### src/rtl/sprite_match_unit_if.sv
// Bus between the sprite store and its scan / render / fetcher neighbours.
// SPRITE_MATCH_OVF_EN adds the sticky overflow flag ovf.
interface sprite_match_unit_if #(
  parameter int unsigned XW = 8
);
  logic          line_start;
  logic          wr_en;
  logic [XW-1:0] wr_x;
  logic [5:0]    wr_idx;
  logic [3:0]    wr_line;
  logic          render_en;
  logic [XW-1:0] px;
  logic          stall;
  logic          fetch_req;
  logic [5:0]    fetch_idx;
  logic [3:0]    fetch_line;
  logic          fetch_done;
  logic [3:0]    slot_count;
`ifdef SPRITE_MATCH_OVF_EN
  logic          ovf;

  modport master (
    output line_start, wr_en, wr_x, wr_idx, wr_line, render_en, px, fetch_done,
    input  stall, fetch_req, fetch_idx, fetch_line, slot_count, ovf
  );
  modport slave (
    input  line_start, wr_en, wr_x, wr_idx, wr_line, render_en, px, fetch_done,
    output stall, fetch_req, fetch_idx, fetch_line, slot_count, ovf
  );
`else
  modport master (
    output line_start, wr_en, wr_x, wr_idx, wr_line, render_en, px, fetch_done,
    input  stall, fetch_req, fetch_idx, fetch_line, slot_count
  );
  modport slave (
    input  line_start, wr_en, wr_x, wr_idx, wr_line, render_en, px, fetch_done,
    output stall, fetch_req, fetch_idx, fetch_line, slot_count
  );
`endif
endinterface

### src/rtl/sprite_match_unit.sv
// Per-line sprite slot store: X compare against the pixel counter, stall, and fetch hand-off.
// Optional sticky overflow flag under SPRITE_MATCH_OVF_EN.
module sprite_match_unit #(
  parameter int unsigned NSLOT = 10,
  parameter int unsigned XW    = 8
) (
  input  logic clk1,
  input  logic nreset_video,
  sprite_match_unit_if.slave bus
);
  localparam int unsigned IDXW  = 6;
  localparam int unsigned LINEW = 4;
  localparam int unsigned CNTW  = 4;
  localparam int unsigned SLOTW = (NSLOT > 1) ? $clog2(NSLOT) : 1;

  typedef struct packed {
    logic             valid;
    logic [XW-1:0]    x;
    logic [IDXW-1:0]  idx;
    logic [LINEW-1:0] line;
  } slot_t;

  typedef enum logic {IDLE, BUSY} state_t;

  slot_t            slot_q [NSLOT];
  slot_t            slot_d [NSLOT];
  state_t           state_q, state_d;
  logic [CNTW-1:0]  slot_count_q, slot_count_d;
  logic [SLOTW-1:0] cur_slot_q, cur_slot_d;
  logic             fetch_req_q, fetch_req_d;
  logic [IDXW-1:0]  fetch_idx_q, fetch_idx_d;
  logic [LINEW-1:0] fetch_line_q, fetch_line_d;
`ifdef SPRITE_MATCH_OVF_EN
  logic             ovf_q, ovf_d;
`endif

  logic [NSLOT-1:0] hit;
  logic [SLOTW-1:0] win_slot;
  logic             any_hit;

  // Match every slot against the pixel counter; lowest slot number wins.
  always_comb begin
    hit = '0;
    for (int i = 0; i < NSLOT; i++) begin
      hit[i] = slot_q[i].valid && (slot_q[i].x == bus.px);
    end
  end

  always_comb begin
    win_slot = '0;
    for (int i = NSLOT - 1; i >= 0; i--) begin
      if (hit[i]) win_slot = SLOTW'(i);
    end
  end

  assign any_hit   = |hit;
  assign bus.stall = bus.render_en && any_hit;

  always_comb begin
    slot_d       = slot_q;
    state_d      = state_q;
    slot_count_d = slot_count_q;
    cur_slot_d   = cur_slot_q;
    fetch_req_d  = fetch_req_q;
    fetch_idx_d  = fetch_idx_q;
    fetch_line_d = fetch_line_q;
`ifdef SPRITE_MATCH_OVF_EN
    ovf_d        = ovf_q;
`endif

    if (bus.line_start) begin
      for (int i = 0; i < NSLOT; i++) slot_d[i].valid = 1'b0;
      slot_count_d = '0;
      state_d      = IDLE;
      fetch_req_d  = 1'b0;
`ifdef SPRITE_MATCH_OVF_EN
      ovf_d        = 1'b0;
`endif
    end else begin
      // Scan writes only land outside mode 3 and while a free slot remains.
      if (bus.wr_en && !bus.render_en) begin
        if (slot_count_q < CNTW'(NSLOT)) begin
          slot_d[SLOTW'(slot_count_q)] = '{valid: 1'b1, x: bus.wr_x,
                                           idx: bus.wr_idx, line: bus.wr_line};
          slot_count_d = slot_count_q + CNTW'(1);
        end
`ifdef SPRITE_MATCH_OVF_EN
        else begin
          ovf_d = 1'b1;
        end
`endif
      end

      unique case (state_q)
        IDLE: begin
          if (bus.render_en && any_hit) begin
            cur_slot_d   = win_slot;
            fetch_idx_d  = slot_q[win_slot].idx;
            fetch_line_d = slot_q[win_slot].line;
            fetch_req_d  = 1'b1;
            state_d      = BUSY;
          end
        end
        BUSY: begin
          if (bus.fetch_done) begin
            slot_d[cur_slot_q].valid = 1'b0;
            fetch_req_d = 1'b0;
            state_d     = IDLE;
          end else if (!bus.render_en) begin
            fetch_req_d = 1'b0;
            state_d     = IDLE;
          end
        end
        default: state_d = IDLE;
      endcase
    end
  end

  always_ff @(posedge clk1) begin
    if (!nreset_video) begin
      for (int i = 0; i < NSLOT; i++) slot_q[i] <= '0;
      state_q      <= IDLE;
      slot_count_q <= '0;
      cur_slot_q   <= '0;
      fetch_req_q  <= 1'b0;
      fetch_idx_q  <= '0;
      fetch_line_q <= '0;
`ifdef SPRITE_MATCH_OVF_EN
      ovf_q        <= 1'b0;
`endif
    end else begin
      for (int i = 0; i < NSLOT; i++) slot_q[i] <= slot_d[i];
      state_q      <= state_d;
      slot_count_q <= slot_count_d;
      cur_slot_q   <= cur_slot_d;
      fetch_req_q  <= fetch_req_d;
      fetch_idx_q  <= fetch_idx_d;
      fetch_line_q <= fetch_line_d;
`ifdef SPRITE_MATCH_OVF_EN
      ovf_q        <= ovf_d;
`endif
    end
  end

  assign bus.fetch_req  = fetch_req_q;
  assign bus.fetch_idx  = fetch_idx_q;
  assign bus.fetch_line = fetch_line_q;
  assign bus.slot_count = slot_count_q;
`ifdef SPRITE_MATCH_OVF_EN
  assign bus.ovf        = ovf_q;
`endif

endmodule

### src/flat_wrapper.sv
// flat-port wrapper written by rule: the top's interface ports become plain ports
module sprite_match_unit_flat 
#(
  parameter int unsigned NSLOT = 10,
  parameter int unsigned XW    = 8
)
  (clk1, nreset_video, bus_line_start, bus_wr_en, bus_wr_x, bus_wr_idx, bus_wr_line, bus_render_en, bus_px, bus_fetch_done, bus_stall, bus_fetch_req, bus_fetch_idx, bus_fetch_line, bus_slot_count);
  sprite_match_unit_if #(.XW(XW)) bus_i ();
  input  logic clk1;
  input  logic nreset_video;
  input wire logic [$bits(bus_i.line_start)-1:0] bus_line_start;
  input wire logic [$bits(bus_i.wr_en)-1:0] bus_wr_en;
  input wire logic [$bits(bus_i.wr_x)-1:0] bus_wr_x;
  input wire logic [$bits(bus_i.wr_idx)-1:0] bus_wr_idx;
  input wire logic [$bits(bus_i.wr_line)-1:0] bus_wr_line;
  input wire logic [$bits(bus_i.render_en)-1:0] bus_render_en;
  input wire logic [$bits(bus_i.px)-1:0] bus_px;
  input wire logic [$bits(bus_i.fetch_done)-1:0] bus_fetch_done;
  output wire logic [$bits(bus_i.stall)-1:0] bus_stall;
  output wire logic [$bits(bus_i.fetch_req)-1:0] bus_fetch_req;
  output wire logic [$bits(bus_i.fetch_idx)-1:0] bus_fetch_idx;
  output wire logic [$bits(bus_i.fetch_line)-1:0] bus_fetch_line;
  output wire logic [$bits(bus_i.slot_count)-1:0] bus_slot_count;
  assign bus_i.line_start = bus_line_start;
  assign bus_i.wr_en = bus_wr_en;
  assign bus_i.wr_x = bus_wr_x;
  assign bus_i.wr_idx = bus_wr_idx;
  assign bus_i.wr_line = bus_wr_line;
  assign bus_i.render_en = bus_render_en;
  assign bus_i.px = bus_px;
  assign bus_i.fetch_done = bus_fetch_done;
  assign bus_stall = bus_i.stall;
  assign bus_fetch_req = bus_i.fetch_req;
  assign bus_fetch_idx = bus_i.fetch_idx;
  assign bus_fetch_line = bus_i.fetch_line;
  assign bus_slot_count = bus_i.slot_count;
  sprite_match_unit #(.NSLOT(NSLOT), .XW(XW)) u_core (.clk1(clk1), .nreset_video(nreset_video), .bus(bus_i));
endmodule
### config.mk
export PLATFORM = asap7
export DESIGN_NAME = sprite_match_unit_flat
export DESIGN_NICKNAME = d
export VERILOG_FILES = /design/src/rtl/sprite_match_unit_if.sv /design/src/rtl/sprite_match_unit.sv /design/src/flat_wrapper.sv
export SDC_FILE = /design/constraint.sdc
export NUM_CORES = 1
export LEC_CHECK = 0
export BUFFER_PORTS_ARGS = -buffer_cell BUFx2_ASAP7_75t_R
export CAP_MARGIN = 10
export CELL_PAD_IN_SITES_DETAIL_PLACEMENT = 0
export CELL_PAD_IN_SITES_GLOBAL_PLACEMENT = 1
export CORE_UTILIZATION = 35
export CORNER = TC
export CTS_BUF_LIST = BUFx4_ASAP7_75t_R
export DETAILED_ROUTE_END_ITERATION = 12
export PLACE_DENSITY = 0.58
export REMOVE_ABC_BUFFERS = 1
export SKIP_LAST_GASP = 1
export SLEW_MARGIN = 20
export SYNTH_ARGS = -nofsm -noshare
export SYNTH_HDL_FRONTEND = slang
export SYNTH_SLANG_ARGS = --single-unit
### constraint.sdc
# times in ps, capacitances in fF
create_clock -name clk1 -period 784 [get_ports clk1]
set_input_delay 156.8 -clock clk1 [delete_from_list [all_inputs] [get_ports clk1]]
set_output_delay 156.8 -clock clk1 [all_outputs]
set_load 2 [all_outputs]
# Yosys cells after proc, flatten, opt, wreduce, memory -nomap -nowiden

Cells that the tools add are included.

Flip-flop bits (word level): 210
Input port bits: 32
Output and inout port bits: 16
Logic and storage cells: 123

Add/subtract/negate cells: 1
$lt $le $gt $ge: 6
Equality and inequality tests: 12
Muxes and demuxes: 32
Bitwise operators: 6
Reductions and logical operators: 20

Operators by type and width:

| operator                                                   | count |
|---|---|
| 2-to-1 mux 190 bit                                         | 5 |
| bitwise mux 190 bit                                        | 2 |
| demux 19 bit (select 4 bit)                                | 2 |
| equality test 8 bit                                        | 10 |
| binary-select mux 19 bit (select 4 bit)                    | 1 |
| 2-to-1 mux 4 bit                                           | 10 |
| 2-to-1 mux 19 bit                                          | 2 |
| 2-to-1 mux 10 bit                                          | 2 |
| greater-or-equal comparator 5 bit, second input constant   | 3 |
| NOT 4 -> 5 bit                                             | 3 |
| logical AND 1 bit                                          | 14 |
| less-than comparator 5 x 1 -> 1 bit, second input constant | 2 |
| OR reduction 10 bit                                        | 1 |
| 2-to-1 mux 1 bit                                           | 6 |
| adder 4 x 1 -> 4 bit, second input constant                | 1 |
| less-than comparator 4 bit, second input constant          | 1 |
| one-hot mux 1 bit (2 select lines)                         | 2 |
| AND reduction 2 bit                                        | 2 |
| inequality test 3 bit, second input constant               | 1 |
| NOT 1 bit                                                  | 3 |
| AND reduction 3 bit                                        | 1 |
| inequality test 2 bit, second input constant               | 1 |
| OR reduction 2 bit                                         | 1 |
| zero test 1 bit                                            | 1 |

# Depth between registers and ports, before layout

Gate-level depths: netlist of the first run.

Depth after elaboration: 16
Depth in mapped cells: 13
Depth with buffers taken out: 9

# Worst setup path before layout of the first run

OpenSTA, ideal clock, no wires.

Path type: input port to output port
From: in bus_px[1]
To: out bus_stall
Data arrival time: 382.0 ps
Required time: 627.2 ps
Path slack: 245.2 ps
Cell stages on the path: 8
Buffers on the path: 2
Cell sequence: BUFx6f -> XNOR2x2 -> OR5x1 -> OA33x2 -> AND3x2 -> NAND2x1 -> OA21x2 -> BUFx6f

Word-level cells in the longest chain between the ends: 4
Elaborated cells between the ends (all ways): 22
Those cells by class: eq/ne (10); reduce/logical (12)

RTL lines:

| item                    | RTL line                | text |
|---|---|---|
| start: declaration      | flat_wrapper.sv:17      | `input wire logic [$bits(bus_i.px)-1:0] bus_px;` |
| equality test 8 bit     | sprite_match_unit.sv:45 | `hit[i] = slot_q[i].valid && (slot_q[i].x == bus.px);` |
| logical AND 1 bit       | sprite_match_unit.sv:45 |  |
| OR reduction 10 bit (*) | sprite_match_unit.sv:56 | `assign any_hit = \|hit;` |
| logical AND 1 bit (*)   | sprite_match_unit.sv:57 | `assign bus.stall = bus.render_en && any_hit;` |
| end: declaration        | flat_wrapper.sv:19      | `output wire logic [$bits(bus_i.stall)-1:0] bus_stall;` |

Mark *: on every way between the ends. The rest lies on a longest branch, timed or not.

# Worst setup path after layout of the first run

From: in bus_px[0]
To: out bus_stall

Same word-level chain as after synthesis.

==> impl_metrics.py, run 1 <==
metrics = {
    "global_route": {
        "grt_pass1_vias": 9712,
        "grt_start_max_net_pins": 102,
        "grt.overflow.total": 0,
        "grt_use_total_pct": 8.09,
        "grt_pass1_wl_um": 5660,
    },
    "yosys": {
        "synth_area_leader_cell": "DFFHQNx1",
        "ys_async_sr_fraction_pct": 0,
        "synth.area.top_cells": "DFFHQNx1 38%, OA211x2 15%, NAND2x1 12%, BUFx2 3.9%, XNOR2x2 3.7%",
        "synth_top_area_share_pct": 37.8,
        "yosysUniqueCellTypes": 43,
        "synth_area_um2": 162,
        "synth-seq-cells": 210,
        "ys_top_cells_by_count": "216 x NAND2x1, 215 x OA211x2, 210 x DFFHQNx1",
        "synth.avg_cell_area_um2": 0.139,
        "ys_warn_count": 1,
        "synth-main-ff-cell": "DFFHQNx1",
        "synth_most_common_cell": "NAND2x1",
        "syn_inst": 1165,
        "ys_seq_area_share_pct": 37.8,
    },
    "job": {
        "max_cap_violations": 0,
    },
    "clock_network": {
        "clkTransAtPathRegs_ps": 18,
        "clock-root-buffer": "BUFx4",
        "clock_sinks": 210,
        "numCtsBuffers": 40,
        "ctsHoldBuffers": 0,
        "postCtsSetupBuffers": 0,
        "cts_tree": "done",
        "post_cts_resized": 0,
        "cts_max_level": 2,
        "insertion_delay_ps": 97,
        "clockBufferDepth": 3,
    },
    "final_layout": {
        "drive_gt1_share_pct": 39.0,
        "area_growth_syn_to_layout_pct": 3.32,
        "diodes": 0,
        "fin_nets": 1182,
        "fin_cells": 1334,
    },
    "critical_path": {
        "cp.required_ps": 627,
        "end_kind": "primary output",
        "path_max_fanout": 21,
        "worstSetupStartpointType": "input pin",
        "critPathKind": "input pin to primary output",
        "cp.arrival_ps": 472,
        "reg2reg_depth": 8,
    },
    "outcome": {
        "status": "completed",
    },
    "pwr": {
        "power_density_nw_per_um2": 3680,
        "power.total_w": 0.000616,
        "ir_worst_vdd_mv": 1.27,
        "power.leakage_nw": 154,
    },
    "route": {
        "drtPass1Iterations": 4,
        "route.detailed.drc": 0,
        "m2_length_um": 1710,
        "wl_per_cell_um": 2.84,
        "antenna_left": 0,
        "viasPerCell": 8.27,
        "wl_m3_um": 1760,
        "drt-initial-drc-count": 253,
        "dr_wl_m4_um": 225,
        "num_vias": 11037,
        "wl_um": 3780,
    },
    "sta": {
        "tightest_slew_ps": 225,
        "max-slew-margin-rel_pct": 29.8,
        "period_minus_slack_ps": 629,
        "layout_setup_ws_ps": 155,
        "worst_hold_slack_ps": 65.5,
        "fin_crit_sh_pct": 80.3,
        "setup_viol": 0,
        "finalSetupTns_ps": 0,
        "finalHoldViolCount": 0,
        "drv_slew": 0,
        "rsz0062_at_grt": "no",
        "final.setup_skew_ps": 6.28,
        "fmax_mhz": 1590,
    },
    "worst_hold_path": {
        "hold_class": "flip-flop to flip-flop",
        "hold_depth": 1,
    },
    "placed_design": {
        "dp_slack_ps": 127,
        "dpl.cell_count": 1266,
        "portBuffers": 47,
        "gp_congestion": 0.534,
        "hpwlAfterDp_um": 2300,
    },
    "floorplan": {
        "die_h_um": 23.5,
        "die_area_um2": 553,
        "ios": 48,
        "initial_core_util_pct": 35.4,
        "die_w_um": 23.5,
        "core_area_um2": 457,
        "rows": 79,
    },
}
-- per-layer routing --
layer / part of all wire (%) / vias to the layer above / track usage [%]
M7: 0 / - / 0
M6: 0 / 0 / 0
M5: 2.3 / 0 / 1.70
M4: 5.9 / 81 / 1.88
M3: 47 / 466 / 15.3
M2: 45 / 6370 / 20.6
M1: - / 4120 / -
-- path summary, 6_finish.rpt --
kind / start / end / slack [ps]
setup / recovery: bus_px[0] / bus_stall / 155
hold / removal: u_core.bus.slot_count[3] / u_core.bus.slot_count[3] / 66
setup reg to reg: u_core.bus.slot_count[2] / u_core.slot_q[128] / 300
hold reg to reg: u_core.bus.slot_count[3] / u_core.bus.slot_count[3] / 66
-- flip-flops by register name (all words and copies together), names as in the netlist --
signal	count
u_core.bus.fetch_idx	6
u_core.bus.fetch_line	4
u_core.bus.fetch_req	1
u_core.bus.slot_count	4
u_core.cur_slot_q	4
u_core.slot_q	190
u_core.state_q	1
-- final cells by class --
class / instances / area (µm²)
fillers: 2194 / 290
multi-input cells: 794 / 88.3
flip-flops and latches: 210 / 61.2
clock buffers: 58 / 5.92
repair buffers: 63 / 4.96
well taps: 158 / 4.61
inverters: 41 / 1.79
clock inverters: 10 / 0.598
-- kinds of logic (layout without fill, tap and decap cells) --
kind of cell	Yosys count	count (layout)	synth area share, %
flip-flops	210	210	37.8
AND/OR/NAND/NOR	384	384	21.9
buffers and inverters	161	172	7.71
XOR/XNOR	65	65	6.48
AO/OA/AOI/OAI	345	345	26.1
-- metrics by stage --
step                util [%]  instance area (µm²)
global route            36.6                  167
detailed placement      35.2                  161
finish                  36.6                  167
global placement        35.2                  161
CTS                     36.6                  167
floorplan                  -                  151
-- critical path, cell delays in order --
cell	delay, ps
BUFx2	53
XNOR2x2	51
OR5x1	51
OA33x2	43
AND3x2	26
NAND2x1	18
OA21x2	36
BUFx2	26
-- power by group --
part           switching, W  internal (W)
Combinational     0.0000229     0.0000166
Clock              0.000121      0.000134
Sequential       0.00000191      0.000320
Total              0.000146      0.000470
-- placed cells by master, fill, tap and decap left out, drive strengths merged --
cell      n
OA21      9
AND4      1
OR2       9
NOR3      5
AOI21    25
OA33      2
OA211   215
AO33      1
NAND2   217
OR3      32
BUF     121
AOI211   30
OA31     10
AND2     13
INV      51
OA222     1
DFFHQN  210
OR5      12
XOR2     23
AND5      8
AO32      1
AO22      5
OA22      1
OAI21    11
AOI22     1
OR4      12
AND3     50
XNOR2    42
OAI22     3
AO21     30
NAND3     3
NOR2     22
Power figures use the tool's default switching activity.
==> run 2: changes to the inputs <==
- ABC_AREA: default -> 1
- PLACE_DENSITY: 0.58 -> 0.6
- clock period: 784 -> 560 ps (I/O delays scaled with it)
==> run 2 against run 1 <==
Compared with the run above: global-route usage down 0.094 points; sequential power rose by 40%; power increased by 43%; synthesized area grew 5.2%; hold slack got worse by 6.2 ps.
==> impl_metrics.py, run 2 <==
metrics = {
    "pwr": {
        "power.leakage_nw": 166,
        "power.total_w": 0.000884,
        "power_density_nw_per_um2": 4920,
        "ir_worst_vdd_mv": 1.86,
    },
    "critical_path": {
        "r2r-start": "u_core.slot_q[182]",
        "end_kind": "primary output",
        "cp.arrival_ps": 394,
        "rrSetupSlack_ps": 160,
        "cp.required_ps": 448,
        "slowest_stage": "BUFx2",
        "reg2reg_to": "u_core.bus.fetch_idx[2]",
        "critPathKind": "input pin to primary output",
        "cpPeakStageDelay_ps": 44,
        "path_max_fanout": 14,
        "reg2reg_depth": 13,
        "worstSetupStartpointType": "input pin",
        "cp_cell_sequence": "BUFx2 > XOR2x2 > NAND2x1 > NOR3x1 > NAND3x1 > NAND2x1 > NOR2x1 > AND3x2 > AOI21x1 > BUFx2",
    },
    "floorplan": {
        "initial_core_util_pct": 35.4,
        "die_area_um2": 579,
        "rows": 81,
        "die_w_um": 24.1,
        "ios": 48,
        "die_h_um": 24.1,
        "core_area_um2": 482,
    },
    "route": {
        "antenna_left": 0,
        "wl_per_cell_um": 2.63,
        "viasPerCell": 7.64,
        "drt-initial-drc-count": 169,
        "route.detailed.drc": 0,
        "wl_um": 3870,
        "drtPass1Iterations": 4,
        "num_vias": 11237,
    },
    "final_layout": {
        "diodes": 0,
        "largest_reg_flops": 190,
        "drive_gt1_share_pct": 32.6,
        "fin_nets": 1312,
        "area_growth_syn_to_layout_pct": 5.28,
        "layout_common_cells": "250 x NAND2x1, 210 x DFFHQNx1, 192 x OA211x2",
        "mostFrequentLayoutCell": "NAND2x1",
        "regMostFlops": "u_core.slot_q",
    },
    "clock_network": {
        "clock-root-buffer": "BUFx4",
        "clockBufferDepth": 3,
        "clock_sinks": 210,
        "cts_max_level": 2,
        "insertion_delay_ps": 97,
        "post_cts_resized": 0,
        "postCtsSetupBuffers": 0,
        "clkTransAtPathRegs_ps": 18,
        "numCtsBuffers": 40,
        "cts_tree": "done",
        "ctsHoldBuffers": 0,
    },
    "worst_hold_path": {
        "whs_endpoint": "u_core.slot_q[24]",
        "hold_depth": 2,
        "hold_class": "input pin to flip-flop",
        "hp-start": "bus_wr_idx[1]",
    },
    "sta": {
        "finalSetupTns_ps": 0,
        "finalHoldViolCount": 0,
        "drv_slew": 0,
        "rsz0062_at_grt": "no",
        "setup_viol": 0,
        "max-slew-margin-rel_pct": 41.5,
        "fmax_mhz": 1980,
        "tightest_slew_ps": 187,
        "layout_setup_ws_ps": 53.8,
        "final.setup_skew_ps": 6.61,
        "fin_crit_sh_pct": 90.4,
        "period_minus_slack_ps": 506,
    },
    "placed_design": {
        "hpwlAfterDp_um": 2430,
        "dp_slack_ps": 54.7,
        "gp_congestion": 0.524,
        "portBuffers": 47,
    },
    "job": {
        "max_cap_violations": 0,
    },
    "global_route": {
        "grt_pass1_vias": 10139,
        "grt_use_total_pct": 8.00,
        "grt_start_max_net_pins": 96,
        "grt_pass1_wl_um": 5820,
        "grt.overflow.total": 0,
    },
    "outcome": {
        "status": "completed",
    },
    "yosys": {
        "synth_area_leader_cell": "DFFHQNx1",
        "synth-main-ff-cell": "DFFHQNx1",
        "synth_area_um2": 170,
        "synth-seq-cells": 210,
        "synth.avg_cell_area_um2": 0.134,
        "ys_async_sr_fraction_pct": 0,
        "ys_top_cells_by_count": "250 x NAND2x1, 210 x DFFHQNx1, 192 x OA211x2",
        "syn_inst": 1272,
        "synth_top_area_share_pct": 35.9,
        "synth_most_common_cell": "NAND2x1",
        "ys_seq_area_share_pct": 35.9,
        "ys_warn_count": 1,
        "synth.area.top_cells": "DFFHQNx1 36%, OA211x2 13%, NAND2x1 13%, OAI21x1 6.7%, AOI21x1 4.3%",
        "yosysUniqueCellTypes": 37,
    },
}
[run 2: cell types whose count changed after synthesis, moves of 25 or more]
cell	change
AOI21x1	+38
AOI211x1	-29
AND3x1	-25
NAND3x1	+27
OAI21x1	+87
INVx1	+56
NAND2x1	+34
[run 2: power breakdown]
group          leakage, nW  switching [W]  internal, W
Clock                 7.86       0.000173     0.000199
Sequential            46.0     0.00000232     0.000447
Combinational          112      0.0000365    0.0000256
Total                  166       0.000212     0.000672
[run 2: worst max path at each step]
| stage | from | endpoint | slack [ps] | cells after the start |
|---|---|---|---|---|
| 2_1_floorplan | bus_px[3] | u_core.bus.fetch_idx[0] | -412 | 13 |
| 3_3_place_gp | bus_px[7] | bus_stall | 54 | 10 |
| 3_5_place_dp | bus_px[7] | bus_stall | 55 | 10 |
| 4_1_cts | bus_px[7] | bus_stall | 53 | 10 |
| 5_1_grt | bus_px[7] | bus_stall | 45 | 10 |
| 6_report | bus_px[6] | bus_stall | 54 | 10 |
[run 2: cell type report]
type	count	area, µm²
Timing Repair Buffer	76	6.79
Tap cell	162	4.72
Clock inverter	9	0.525
Sequential cell	210	61.2
Clock buffer	62	6.33
Multi-Input combinational cell	854	95.6
Inverter	98	4.30
Fill cell	2386	302
[run 2: worst max-delay path: cells and delay by family]
family,cells,cell delay [ps]
simple gates,6,136
buf+inv,2,75
compound gates,1,23
xor+xnor,1,38
[run 2: cells by family after synthesis]
family,share of synthesized area (%)
compound gates,25.6
xor+xnor,7.92
buf+inv,8.01
flops,35.9
simple gates,22.6
[run 2: per-stage QoR]
| stage | hold WS (ps) | cells | util (%) | cell area (µm²) |
|---|---|---|---|---|
| after floorplan | 64.7 | 1162 | - | 161 |
| after global placement | 63.0 | 1398 | 35.7 | 172 |
| after detailed placement | 63.8 | 1398 | 35.7 | 172 |
| after CTS | 54.1 | 1469 | 37.1 | 179 |
| after global routing | 49.5 | 1471 | 37.3 | 179 |
| final | 59.4 | 1471 | 37.3 | 179 |
[run 2: layer usage]
metal  wire [µm]  GRT usage [%]  vias up  share of wire (%)
M4           201           1.70       81                5.2
M1             -              -     4291                  -
M2          1630           18.8     6454                 42
M3          1950           16.4      411                 50
M7             0              0        -                  0
M6             0              0        0                  0
M5            98           1.91        0                2.5
